$ cat src/rtl/sm_mul_pkg.sv
//==============================================================================
// Module      : sm_mul_pkg
// Description : Shared constants for the sign-magnitude sequential multiplier:
//               default operand/fraction widths and FSM state encodings.
// Revision    : 1.0 - initial release
//==============================================================================
`default_nettype none

package sm_mul_pkg;

    // Default magnitude width per operand and output fraction width
    localparam int c_dataWDefault = 10;
    localparam int c_fracWDefault = 9;

    // FSM state encodings
    localparam logic [1:0] c_stIdle = 2'd0;
    localparam logic [1:0] c_stBusy = 2'd1;
    localparam logic [1:0] c_stDone = 2'd2;

endpackage

`default_nettype wire

$ cat src/rtl/sm_round_sat.sv
//==============================================================================
// Module      : sm_round_sat
// Description : Rescales an unsigned product magnitude by 2^-FRAC_W with
//               round-half-up on magnitude, saturates to DATA_W bits and
//               reattaches the sign (zero magnitude always gets sign 0).
// Revision    : 1.0 - initial release
//==============================================================================
`default_nettype none

module sm_round_sat
    import sm_mul_pkg::*;
#(
    parameter int DATA_W = c_dataWDefault,
    parameter int FRAC_W = c_fracWDefault
) (
    input  logic [2*DATA_W-1:0] accum,
    input  logic                sign,
    output logic [DATA_W:0]     prodQ,
    output logic                sat
);

    localparam int ACC_W = 2 * DATA_W;

    // Half an output LSB; the sum cannot carry out because the largest
    // product leaves far more headroom than 2^(FRAC_W-1).
    localparam logic [ACC_W-1:0] c_half = {{(ACC_W-1){1'b0}}, 1'b1} << (FRAC_W - 1);

    logic [ACC_W-1:0]  w_rounded;
    logic [ACC_W-1:0]  w_shifted;
    logic              w_over;
    logic [DATA_W-1:0] w_mag;

    // Round, rescale, clip and re-sign the magnitude
    always_comb begin
        w_rounded = accum + c_half;
        w_shifted = w_rounded >> FRAC_W;
        w_over    = |w_shifted[ACC_W-1:DATA_W];
        w_mag     = w_over ? {DATA_W{1'b1}} : w_shifted[DATA_W-1:0];
        prodQ     = {sign & (|w_mag), w_mag};
        sat       = w_over;
    end

endmodule

`default_nettype wire

$ cat src/rtl/sm_seq_multiplier.sv
//==============================================================================
// Module      : sm_seq_multiplier
// Description : Sign-magnitude shift-and-add multiplier, one partial product
//               per clock, valid/ready handshakes on both sides, plus a
//               rounded and saturated rescaled output.
// Revision    : 1.0 - initial release
//==============================================================================
`default_nettype none

module sm_seq_multiplier
    import sm_mul_pkg::*;
#(
    parameter int DATA_W = c_dataWDefault,
    parameter int FRAC_W = c_fracWDefault
) (
    input  logic                clk,
    input  logic                rst_n,
    input  logic                flush,
    input  logic                in_valid,
    output logic                in_ready,
    input  logic [DATA_W:0]     a,
    input  logic [DATA_W:0]     b,
    output logic                out_valid,
    input  logic                out_ready,
    output logic [2*DATA_W:0]   prod,
    output logic [DATA_W:0]     prod_q,
    output logic                sat
);

    localparam int ACC_W = 2 * DATA_W;
    localparam int CNT_W = (DATA_W > 1) ? $clog2(DATA_W) : 1;
    localparam logic [CNT_W-1:0] c_lastCnt = CNT_W'(DATA_W - 1);

    logic [1:0]        r_state;
    logic [CNT_W-1:0]  r_cnt;
    logic [DATA_W-1:0] r_magA;
    logic [DATA_W-1:0] r_magB;
    logic              r_sign;
    logic [ACC_W-1:0]  r_accum;
    logic              r_inReady;
    logic              r_outValid;
    logic [ACC_W:0]    r_prod;
    logic [DATA_W:0]   r_prodQ;
    logic              r_sat;

    logic              w_accept;
    logic              w_release;
    logic [ACC_W-1:0]  w_partial;
    logic [ACC_W-1:0]  w_accNext;
    logic              w_lastBit;
    logic [DATA_W:0]   w_prodQ;
    logic              w_sat;

    // Handshakes and the accumulator value after this cycle's partial product
    always_comb begin
        w_accept  = in_valid & r_inReady;
        w_release = r_outValid & out_ready;
        w_partial = r_magB[r_cnt] ? ({{DATA_W{1'b0}}, r_magA} << r_cnt) : '0;
        w_accNext = r_accum + w_partial;
        w_lastBit = (r_cnt == c_lastCnt);
    end

    // Rescaled view of the final accumulator, captured on the BUSY-to-DONE edge
    sm_round_sat #(
        .DATA_W (DATA_W),
        .FRAC_W (FRAC_W)
    ) u_roundSat (
        .accum (w_accNext),
        .sign  (r_sign),
        .prodQ (w_prodQ),
        .sat   (w_sat)
    );

    // Control FSM with datapath registers; flush outranks both handshakes
    always_ff @(posedge clk or negedge rst_n) begin
        if (!rst_n) begin
            r_state    <= c_stIdle;
            r_cnt      <= '0;
            r_magA     <= '0;
            r_magB     <= '0;
            r_sign     <= 1'b0;
            r_accum    <= '0;
            r_inReady  <= 1'b0;
            r_outValid <= 1'b0;
            r_prod     <= '0;
            r_prodQ    <= '0;
            r_sat      <= 1'b0;
        end else if (flush) begin
            r_state    <= c_stIdle;
            r_inReady  <= 1'b1;
            r_outValid <= 1'b0;
        end else begin
            case (r_state)
                c_stIdle: begin
                    if (w_accept) begin
                        r_magA    <= a[DATA_W-1:0];
                        r_magB    <= b[DATA_W-1:0];
                        r_sign    <= a[DATA_W] ^ b[DATA_W];
                        r_accum   <= '0;
                        r_cnt     <= '0;
                        r_inReady <= 1'b0;
                        r_state   <= c_stBusy;
                    end else begin
                        // First edge out of reset raises in_ready
                        r_inReady <= 1'b1;
                    end
                end
                c_stBusy: begin
                    r_accum <= w_accNext;
                    if (w_lastBit) begin
                        r_prod     <= {r_sign & (|w_accNext), w_accNext};
                        r_prodQ    <= w_prodQ;
                        r_sat      <= w_sat;
                        r_outValid <= 1'b1;
                        r_state    <= c_stDone;
                    end else begin
                        r_cnt <= r_cnt + CNT_W'(1);
                    end
                end
                c_stDone: begin
                    if (w_release) begin
                        r_outValid <= 1'b0;
                        r_inReady  <= 1'b1;
                        r_state    <= c_stIdle;
                    end
                end
                default: begin
                    r_outValid <= 1'b0;
                    r_inReady  <= 1'b1;
                    r_state    <= c_stIdle;
                end
            endcase
        end
    end

    assign in_ready  = r_inReady;
    assign out_valid = r_outValid;
    assign prod      = r_prod;
    assign prod_q    = r_prodQ;
    assign sat       = r_sat;

endmodule

`default_nettype wire

$ cat config.mk
export PLATFORM = asap7
export DESIGN_NAME = sm_seq_multiplier
export DESIGN_NICKNAME = d
export VERILOG_FILES = /design/src/rtl/sm_mul_pkg.sv /design/src/rtl/sm_round_sat.sv /design/src/rtl/sm_seq_multiplier.sv
export SDC_FILE = /design/constraint.sdc
export NUM_CORES = 1
export LEC_CHECK = 0
export BUFFER_PORTS_ARGS = -buffer_cell BUFx2_ASAP7_75t_R
export CAP_MARGIN = 10
export CORE_ASPECT_RATIO = 1.2
export CORE_UTILIZATION = 35
export CORNER = TC
export DETAILED_ROUTE_END_ITERATION = 12
export SYNTH_ARGS = -nofsm -noshare
export SYNTH_HDL_FRONTEND = slang
export SYNTH_HIERARCHICAL = 1
export SYNTH_MINIMUM_KEEP_SIZE = 0
export SYNTH_SLANG_ARGS = --single-unit
$ cat constraint.sdc
# times in ps, capacitances in fF
create_clock -name clk -period 1450 [get_ports clk]
set_clock_uncertainty 15 [all_clocks]
set_input_delay 72.5 -clock clk [delete_from_list [all_inputs] [get_ports clk]]
set_output_delay 72.5 -clock clk [all_outputs]
set_load 1 [all_outputs]
Word-level counts from Yosys, hierarchy flattened

Cells that the tools add are included.
W data, S select, Z words.

Bitwise operators: 6
Equal/unequal tests: 10
Reduce and logical (&&, ||, !) cells: 11
$lt $le $gt $ge: 1
Shift operators: 1
Multiplexer cells: 22
$add $sub $neg: 3

Operators with widths:

| cell                    | count |
|---|---|
| $mux W20                | 2 |
| $pmux W20 S2            | 1 |
| $add A20 B20 Y20        | 1 |
| $add A20 B9 Y20 const B | 1 |
| $reduce_or A20 Y1       | 1 |
| $shl A10 B4 Y20         | 1 |
| $reduce_and A3 Y1       | 5 |
| $mux W10                | 1 |
| $reduce_or A10 Y1       | 1 |
| $ne A3 B3 Y1 const B    | 3 |
| $mux W2                 | 4 |
| $mux W4                 | 2 |
| $ne A2 B2 Y1 const B    | 4 |
| $pmux W4 S2             | 1 |
| $mux W1                 | 7 |
| $pmux W1 S3             | 2 |
| $pmux W2 S3             | 1 |
| $lt A4 B5 Y1 const B    | 1 |
| $add A4 B1 Y4 const B   | 1 |
| $and A1 B1 Y1           | 4 |
| $bmux W1 S4             | 1 |
| $eq A4 B4 Y1 const B    | 1 |
| $reduce_and A4 Y1       | 1 |
| $eq A2 B1 Y1 const B    | 1 |
| other kinds (6)         | 6 |

Register bits after elaboration: 82
Input port bits: 27
Output and inout bits: 35

Depth between registers and ports, before layout

Gate-level depths: netlist of the first run.

Depth after elaboration: 8
Gate-level depth with buffers: 21
Gate-level depth less buffers: 20

Modules after synthesis

Netlist of the first run, hierarchy kept.

Modules (own cells, without submodules):

| module            | sequential area each (sq um) | times used | cells each | area each (sq um) |
|---|---|---|---|---|
| sm_seq_multiplier | 31.085                       | 1          | 727        | 95.864 |
| sm_round_sat      | 0.000                        | 1          | 46         | 5.322 |

Least setup slack after synthesis of the first run

No wires, ideal clock.

Kind: register -> register
Start: register r_cnt[1]
End: register r_sat (netlist: sat)
Clock period less this slack: 707.2 ps
Data arrival time: 673.0 ps
Required time: 1415.8 ps
Path buffers: 4
Setup slack: 742.8 ps
Cell stages (with the launch flop): 22
Cell sequence: DFFASRHQNx1 -> BUFx6f -> BUFx3 -> BUFx3 -> AND4x1 -> NAND2x1 -> FAx1 -> INVx1 -> MAJx2 -> MAJx2 -> OA211x2 -> OA31x2 -> OA21x2 -> XNOR2x2 -> INVx1 -> AND4x2 -> AND3x4 -> AND4x1 -> BUFx6f -> OR2x6 -> AND3x1 -> AO21x1

Longest elaborated chain between the ends: 5
Elaborated cells on any way between the ends: 8
Those cells by class: 2 x add/sub; 1 x eq/ne; 1 x shift; 3 x mux; 1 x reduce/logical

RTL lines:

| element                       | line                     | RTL |
|---|---|---|
| start: declaration            | sm_seq_multiplier.sv:35  | `logic [CNT_W-1:0] r_cnt;` |
| start signal: assignment      | sm_seq_multiplier.sv:117 | `r_cnt <= r_cnt + CNT_W'(1);` |
| $bmux W1 S4                   | sm_seq_multiplier.sv:58  | `w_partial = r_magB[r_cnt] ? ({{DATA_W{1'b0}}, r_magA} << r_cnt) : '0;` |
| $mux W1 (not written as such) | sm_seq_multiplier.sv:58  |  |
| $mux W20 *                    | sm_seq_multiplier.sv:58  |  |
| $add A20 B20 Y20 *            | sm_seq_multiplier.sv:59  | `w_accNext = r_accum + w_partial;` |
| net w_accNext[12]             | sm_seq_multiplier.sv:49  | `logic [ACC_W-1:0] w_accNext;` |
| $add A20 B9 Y20 *             | sm_round_sat.sv:35       | `w_rounded = accum + c_half;` |
| net w_sat                     | sm_seq_multiplier.sv:52  | `logic w_sat;` |
| end signal: assignment        | sm_seq_multiplier.sv:113 | `r_sat <= w_sat;` |
| end: declaration              | sm_seq_multiplier.sv:44  | `logic r_sat;` |

The timed path passes the listed nets; every way through them passes the cells marked *. The select of a mux whose other input is x is not followed.
A chain may end at the register's enable or synchronous reset.

Worst setup path after layout of the first run

Start: register r_cnt[3]
End: register r_sat (netlist: sat)

The elaborated chain is that of the path after synthesis.

==> impl_metrics.ini, run 1 <==
[status]
run_status = finished clean

[synth]
portion_of_the_post_synthesis_area_used_by_sequential_elements = 0.307
synth_commonest_cells = 85 x INVx1, 83 x AO21x1, 82 x DFFASRHQNx1
yosys_warnings = 33
post_synth_num_cell_types = 52
synth_area_per_cell_um2 = 0.131
post-synth-top-count-cell = INVx1
yosys_most_used_dff = DFFASRHQNx1
ys_async_sr_fraction = 1.00
synth-seq-cells = 82
synth.cell_area_um2 = 101
post_syn_instances = 773
post-synth-top-area-cell = DFFASRHQNx1
netlist_top_cells_area = DFFASRHQNx1 31%, AO21x1 7.2%, XNOR2x2 4.6%, AND2x2 4.3%, OA21x2 4.1%
yosysTopAreaCellShare = 0.307

[critical_path]
worstSetupStartpoint = r_cnt[3]
cp-end-kind = register
critical_path_class = register to register
cp_required_ps = 1489
crit_fanout = 28
crit_path_start_kind = register
reg2reg_depth = 16
setup.reg_to_reg.worst_slack_ps = 613
critical_path.endpoint = sat
critical_path_arrival_ps = 876
crit-reg2reg-launch = r_cnt[3]
reg2reg_to = sat

[sta]
headroom_to_the_max_slew_limit = 0.312
fin_crit_sh = 0.577
drv_slew = 0
hold_viol_final = 0
tns_ps = 0
fmax_mhz = 1190
clock_period_minus_final_worst_setup_slack_ps = 837
setup-violations-final = 0
worst-slew-pin-transition_ps = 220
unrepaired_setup_endpoints_after_global_routing = false

[grt]
first_global_vias = 6923
maximum_number_of_pins_on_one_net_before_global_route_repair = 54
grt_overflow_total = 0
grtUsageTotal = 0.0763
grt_pass1_wl_um = 3590

[layout]
finish.instance_area_um2 = 113
layout_cell_share_with_drive_strength_beyond_1 = 0.347
post_layout_nonfiller_instances = 1038
syn_to_final_growth_pct = 11.3
antenna_cells = 0
layout_nets = 925

[detailed_routing]
drc = 0
drt-total-wl_um = 2260
drtAntennaViolNets = 0
first_pass_iters = 4
detail_route.iter0.violations = 137
wire_per_inst_um = 2.18
num_vias = 7581
vias_per_cell = 7.30

[power_and_ir_drop]
power_leakage_nw = 90.3
fin_total_pwr_uw = 255
cellPowerDensity_nw_per_um2 = 2260
ir_worst_vdd_uv = 582

[clock_tree]
tritoncts = built
cts.sink_count = 82
ctsRootBufferMaster = BUFx4
postCtsResizedCells = 0
worstSkewPairLatency_ps = 70
clock_buffers_created_by_tritoncts = 9
cts-htree-levels = 3
clkSlewWorstSetupHoldPaths_ps = 31
cts-root-to-sink-buffers = 2

[place]
port-buffer-count = 61
finalWeightedCongestion = 0.572
post_dp_cell_area_um2 = 109
place.detailed.hpwl_um = 1710
placed_cells_incl_taps = 1008

[floorplan]
floorplan.die.height_um = 20.6
fp-row-count = 68
fp.dieArea_um2 = 361
core_area_um2 = 284
die-width_um = 17.5
i_o_pin_count = 62
floorplan.initialDensity = 0.357

[flow_run]
cap_violations = 0

[hold_path]
type_of_the_worst_min_delay_path = input port to asynchronous set/reset pin
[logic make-up after synthesis]
| family | Yosys count | synth area share |
|---|---|---|
| AOI/OAI and AO/OA | 254 | 0.301 |
| xor gates and xnor gates | 40 | 0.0638 |
| adders and majority gates | 11 | 0.0150 |
| buffers and inverters | 137 | 0.0810 |
| DFF | 82 | 0.307 |
| other | 1 | 0.000432 |
| and+or+nand+nor | 248 | 0.231 |
[placed cells by master, fill, tap and decap left out, types with 10 or more instances in the layout]
master       netlist  layout
OAI21x1           13      13
OR3x1             20      20
AO32x1            30      30
AO211x2           14      14
AND2x2            50      50
NAND2x1           42      42
BUFx2             31      75
DFFASRHQNx1       82      82
OR4x1             12      12
OA211x2           22      22
AO21x1            83      83
AND3x1            38      38
XNOR2x2           29      29
NOR2x1            37      37
MAJx2             10      10
AOI21x1           14      14
TIEHIx1            1      82
INVx1             85      85
OA21x2            41      41
[final cells by class]
cell class,instances,area [µm²]
tie cells,82,3.59
flip-flops and latches,82,31.1
fillers,1451,171
clock buffers,9,0.919
clock inverters,7,1.28
well taps,136,3.97
repair buffers,80,5.90
inverters,89,3.98
multi-input cells,553,61.9
[power by group]
group | switching [mW] | internal [mW]
Clock | 0.0304 | 0.0150
Combinational | 0.0796 | 0.0634
Sequential | 0.0101 | 0.0559
Total | 0.120 | 0.134
[per-stage QoR]
step	setup WS [ps]	util	hold slack, ps
final	613	0.397	3.35
after global routing	590	0.397	0.351
after CTS	622	0.393	1.34
after detailed placement	625	0.386	43.0
after global placement	632	0.386	43.2
after floorplan	743	-	36.3
[how the worst min path moves through the flow]
stage                endpoint  slack, ps
floorplan            in_ready         36
global placement    out_valid         43
detailed placement  out_valid         43
CTS                 r_magA[7]          1
global route        r_magB[6]        0.4
finish               prod[10]          3
[worst max-delay path, stage by stage (launching register included)]
cell,delay [ps]
DFFASRHQNx1,156
INVx2,51
AND2x2,43
AND3x1,30
OR3x1,79
AND5x1,50
AOI221x1,30
OA31x2,49
OA21x2,27
XNOR2x2,39
INVx1,30
AND4x2,52
AND3x4,33
AND4x1,59
OR2x6,36
AND3x1,22
AO21x1,17
[sequential cells by signal, indices dropped and copies added, names as in the netlist]
signal / cells
r_magA: 10
r_magB: 10
out_valid: 1
r_sign: 1
in_ready: 1
prod: 21
r_cnt: 4
r_accum: 20
r_state: 2
sat: 1
prod_q: 11
[timing repair]
item                      4_1_cts  5_1_grt
setup buffers                   0        0
hold buffers                    0       14
hold endpoints to repair        0       14
[metal layers]
layer	up-vias	GRT usage	routed length (µm)	part of all wire
M1	2916	-	-	-
M6	0	0	0	0
M7	-	0	0	0
M2	4255	0.176	862	0.38
M4	34	0.0178	175	0.078
M5	3	0.0129	31	0.014
M3	373	0.162	1190	0.53
No activity file was read; power rests on OpenSTA's default activity.
==> run 2: changes to the inputs <==
- ABC_AREA: default -> 1
- clock period: 1450 -> 780 ps (I/O delays scaled with it)
==> run 2 against run 1 <==
The flow now finishes with violations (hold timing). Cell area increased by 5.1%. Sequential power increased by 100%. Critical path depth increased by 8. Synthesized cell count increased by 8.2%. Largest power group unchanged. First-iteration DRC count decreased by 34%. Fmax increased by 16%. Cell count increased by 11%. Flip-flop and latch count unchanged. Hold slack got worse by 5.1 ps. Sequential share of layout area decreased by 1.3 points.
==> impl_metrics.ini, run 2 <==
[status]
run_status = complete, but fails checks
failed_checks = hold timing

[clock_tree]
cts_setup_buffers = 0
cts.hold.buffers_added = 44
cts-htree-levels = 3
clock_buffers_created_by_tritoncts = 9
ctsRootBufferMaster = BUFx4
worstSkewPairLatency_ps = 66
cts-root-to-sink-buffers = 2
cts.sink_count = 82
clkSlewWorstSetupHoldPaths_ps = 26
tritoncts = built
postCtsResizedCells = 0

[layout]
layout.cells.most_common = INVx1
syn_to_final_growth_pct = 14.5
finish.instance_area_um2 = 118
post_route_utilization = 0.406
layout_nets = 1043
max_reg_flops = 21
layout_cell_share_with_drive_strength_beyond_1 = 0.226
mostFrequentLayoutCells = 130 x INVx1, 129 x NOR2x1, 108 x BUFx2
antenna_cells = 0

[floorplan]
die-width_um = 17.7
i_o_pin_count = 62
fp.dieArea_um2 = 368
fp-row-count = 69
core_area_um2 = 292
floorplan.die.height_um = 20.8
floorplan.initialDensity = 0.354

[detailed_routing]
detailroute.wirelength.m3_um = 1090
wire_per_inst_um = 1.77
vias_per_cell = 6.15
first_pass_iters = 4
route.layer.m2.wl_um = 830
drtAntennaViolNets = 0
drc = 0
drt-total-wl_um = 2050
detail_route.iter0.violations = 90
num_vias = 7115
m4_length_um = 101

[critical_path]
critical_path.cell_chain = BUFx3, NOR2x2, INVx2, AOI21x1, OAI21x1, AOI21x1, NAND2x1, FAx1, INVx1, OAI21x1, NAND2x1, OAI21x1, AOI21x1, XOR2x2, INVx1, NAND2x2, NOR2x2, AND4x2, NOR2x1, NOR2x2, INVx8, NAND2x2, AND3x1, AO21x1
reg2reg_to = prod_q[8]
cpPeakStageDelay_ps = 72
reg2reg_depth = 24
critical_path_arrival_ps = 758
worstSetupStartpoint = r_cnt[0]
critical-path-slowest-cell = DFFASRHQNx1
setup.reg_to_reg.worst_slack_ps = 56
critical_path_class = register to register
crit-reg2reg-launch = r_cnt[0]
cp-end-kind = register
crit_path_start_kind = register
cp_required_ps = 813
crit_fanout = 12

[grt]
grt_overflow_total = 0
maximum_number_of_pins_on_one_net_before_global_route_repair = 44
first_global_vias = 6675
grtUsageTotal = 0.0693
grt_pass1_wl_um = 3320

[synth]
yosys_warnings = 33
synth_area_per_cell_um2 = 0.124
synth.cell_area_um2 = 103
post_syn_instances = 836

[power_and_ir_drop]
power_leakage_nw = 88.7
fin_total_pwr_uw = 520
cellPowerDensity_nw_per_um2 = 4390
ir_worst_vdd_uv = 1400

[place]
place.detailed.hpwl_um = 1640
finalWeightedCongestion = 0.550
port-buffer-count = 61
post_dp_cell_area_um2 = 113

[sta]
hold-worst-slack_ps = -1.71
clock_period_minus_final_worst_setup_slack_ps = 724
drv_slew = 0
worst-slew-pin-transition_ps = 186
hold_viol_final = 2
fmax_mhz = 1380
headroom_to_the_max_slew_limit = 0.417
unrepaired_setup_endpoints_after_global_routing = false
fin_crit_sh = 0.929
setup-violations-final = 0
tns_ps = 0

[flow_run]
cap_violations = 0

[hold_path]
type_of_the_worst_min_delay_path = input port to asynchronous set/reset pin
run 2: final cells by class:
| class | instances | area, µm² |
|---|---|---|
| Fill cell | 1520 | 173 |
| Multi-Input combinational cell | 584 | 62.9 |
| Sequential cell | 82 | 31.1 |
| Timing Repair Buffer | 116 | 8.66 |
| Inverter | 140 | 6.39 |
| Tap cell | 138 | 4.02 |
| Tie cell | 82 | 3.59 |
| Clock buffer | 14 | 1.65 |
| Clock inverter | 1 | 0.0729 |
run 2: how the worst max path moves through the flow:
stage	to	cells after the start	slack [ps]
after floorplan	prod_q[8]	26	113
after global placement	prod_q[7]	24	58
after detailed placement	prod_q[8]	24	54
after CTS	prod_q[8]	24	54
after global routing	prod_q[7]	25	23
final	prod_q[8]	24	56
run 2: per-layer routing:
layer,track usage,up-vias,share of wire
M6,0,0,0
M5,0.0132,0,0.013
M4,0.0134,26,0.049
M3,0.152,232,0.53
M2,0.155,3927,0.41
M7,0,-,0
M1,-,2930,-
run 2: per-stage QoR:
step	setup WS [ps]	std cells
detailed placement	54.1	1097
finish	55.7	1157
floorplan	113	917
global placement	58.0	1097
global route	23.0	1157
CTS	53.9	1156
run 2: worst max-delay path: cells and delay by family, from the launching register on:
kind / cells / cell delay (ps)
adder cells (fa/ha/maj): 1 / 48
flip-flops: 1 / 72
AO/OA/AOI/OAI: 7 / 159
buffers and inverters: 5 / 130
XOR/XNOR: 1 / 32
AND/OR/NAND/NOR: 10 / 239
run 2: power by group:
part,internal (mW),switching [mW]
logic,0.111,0.195
clock network,0.0388,0.0424
registers,0.114,0.0190
total,0.264,0.256
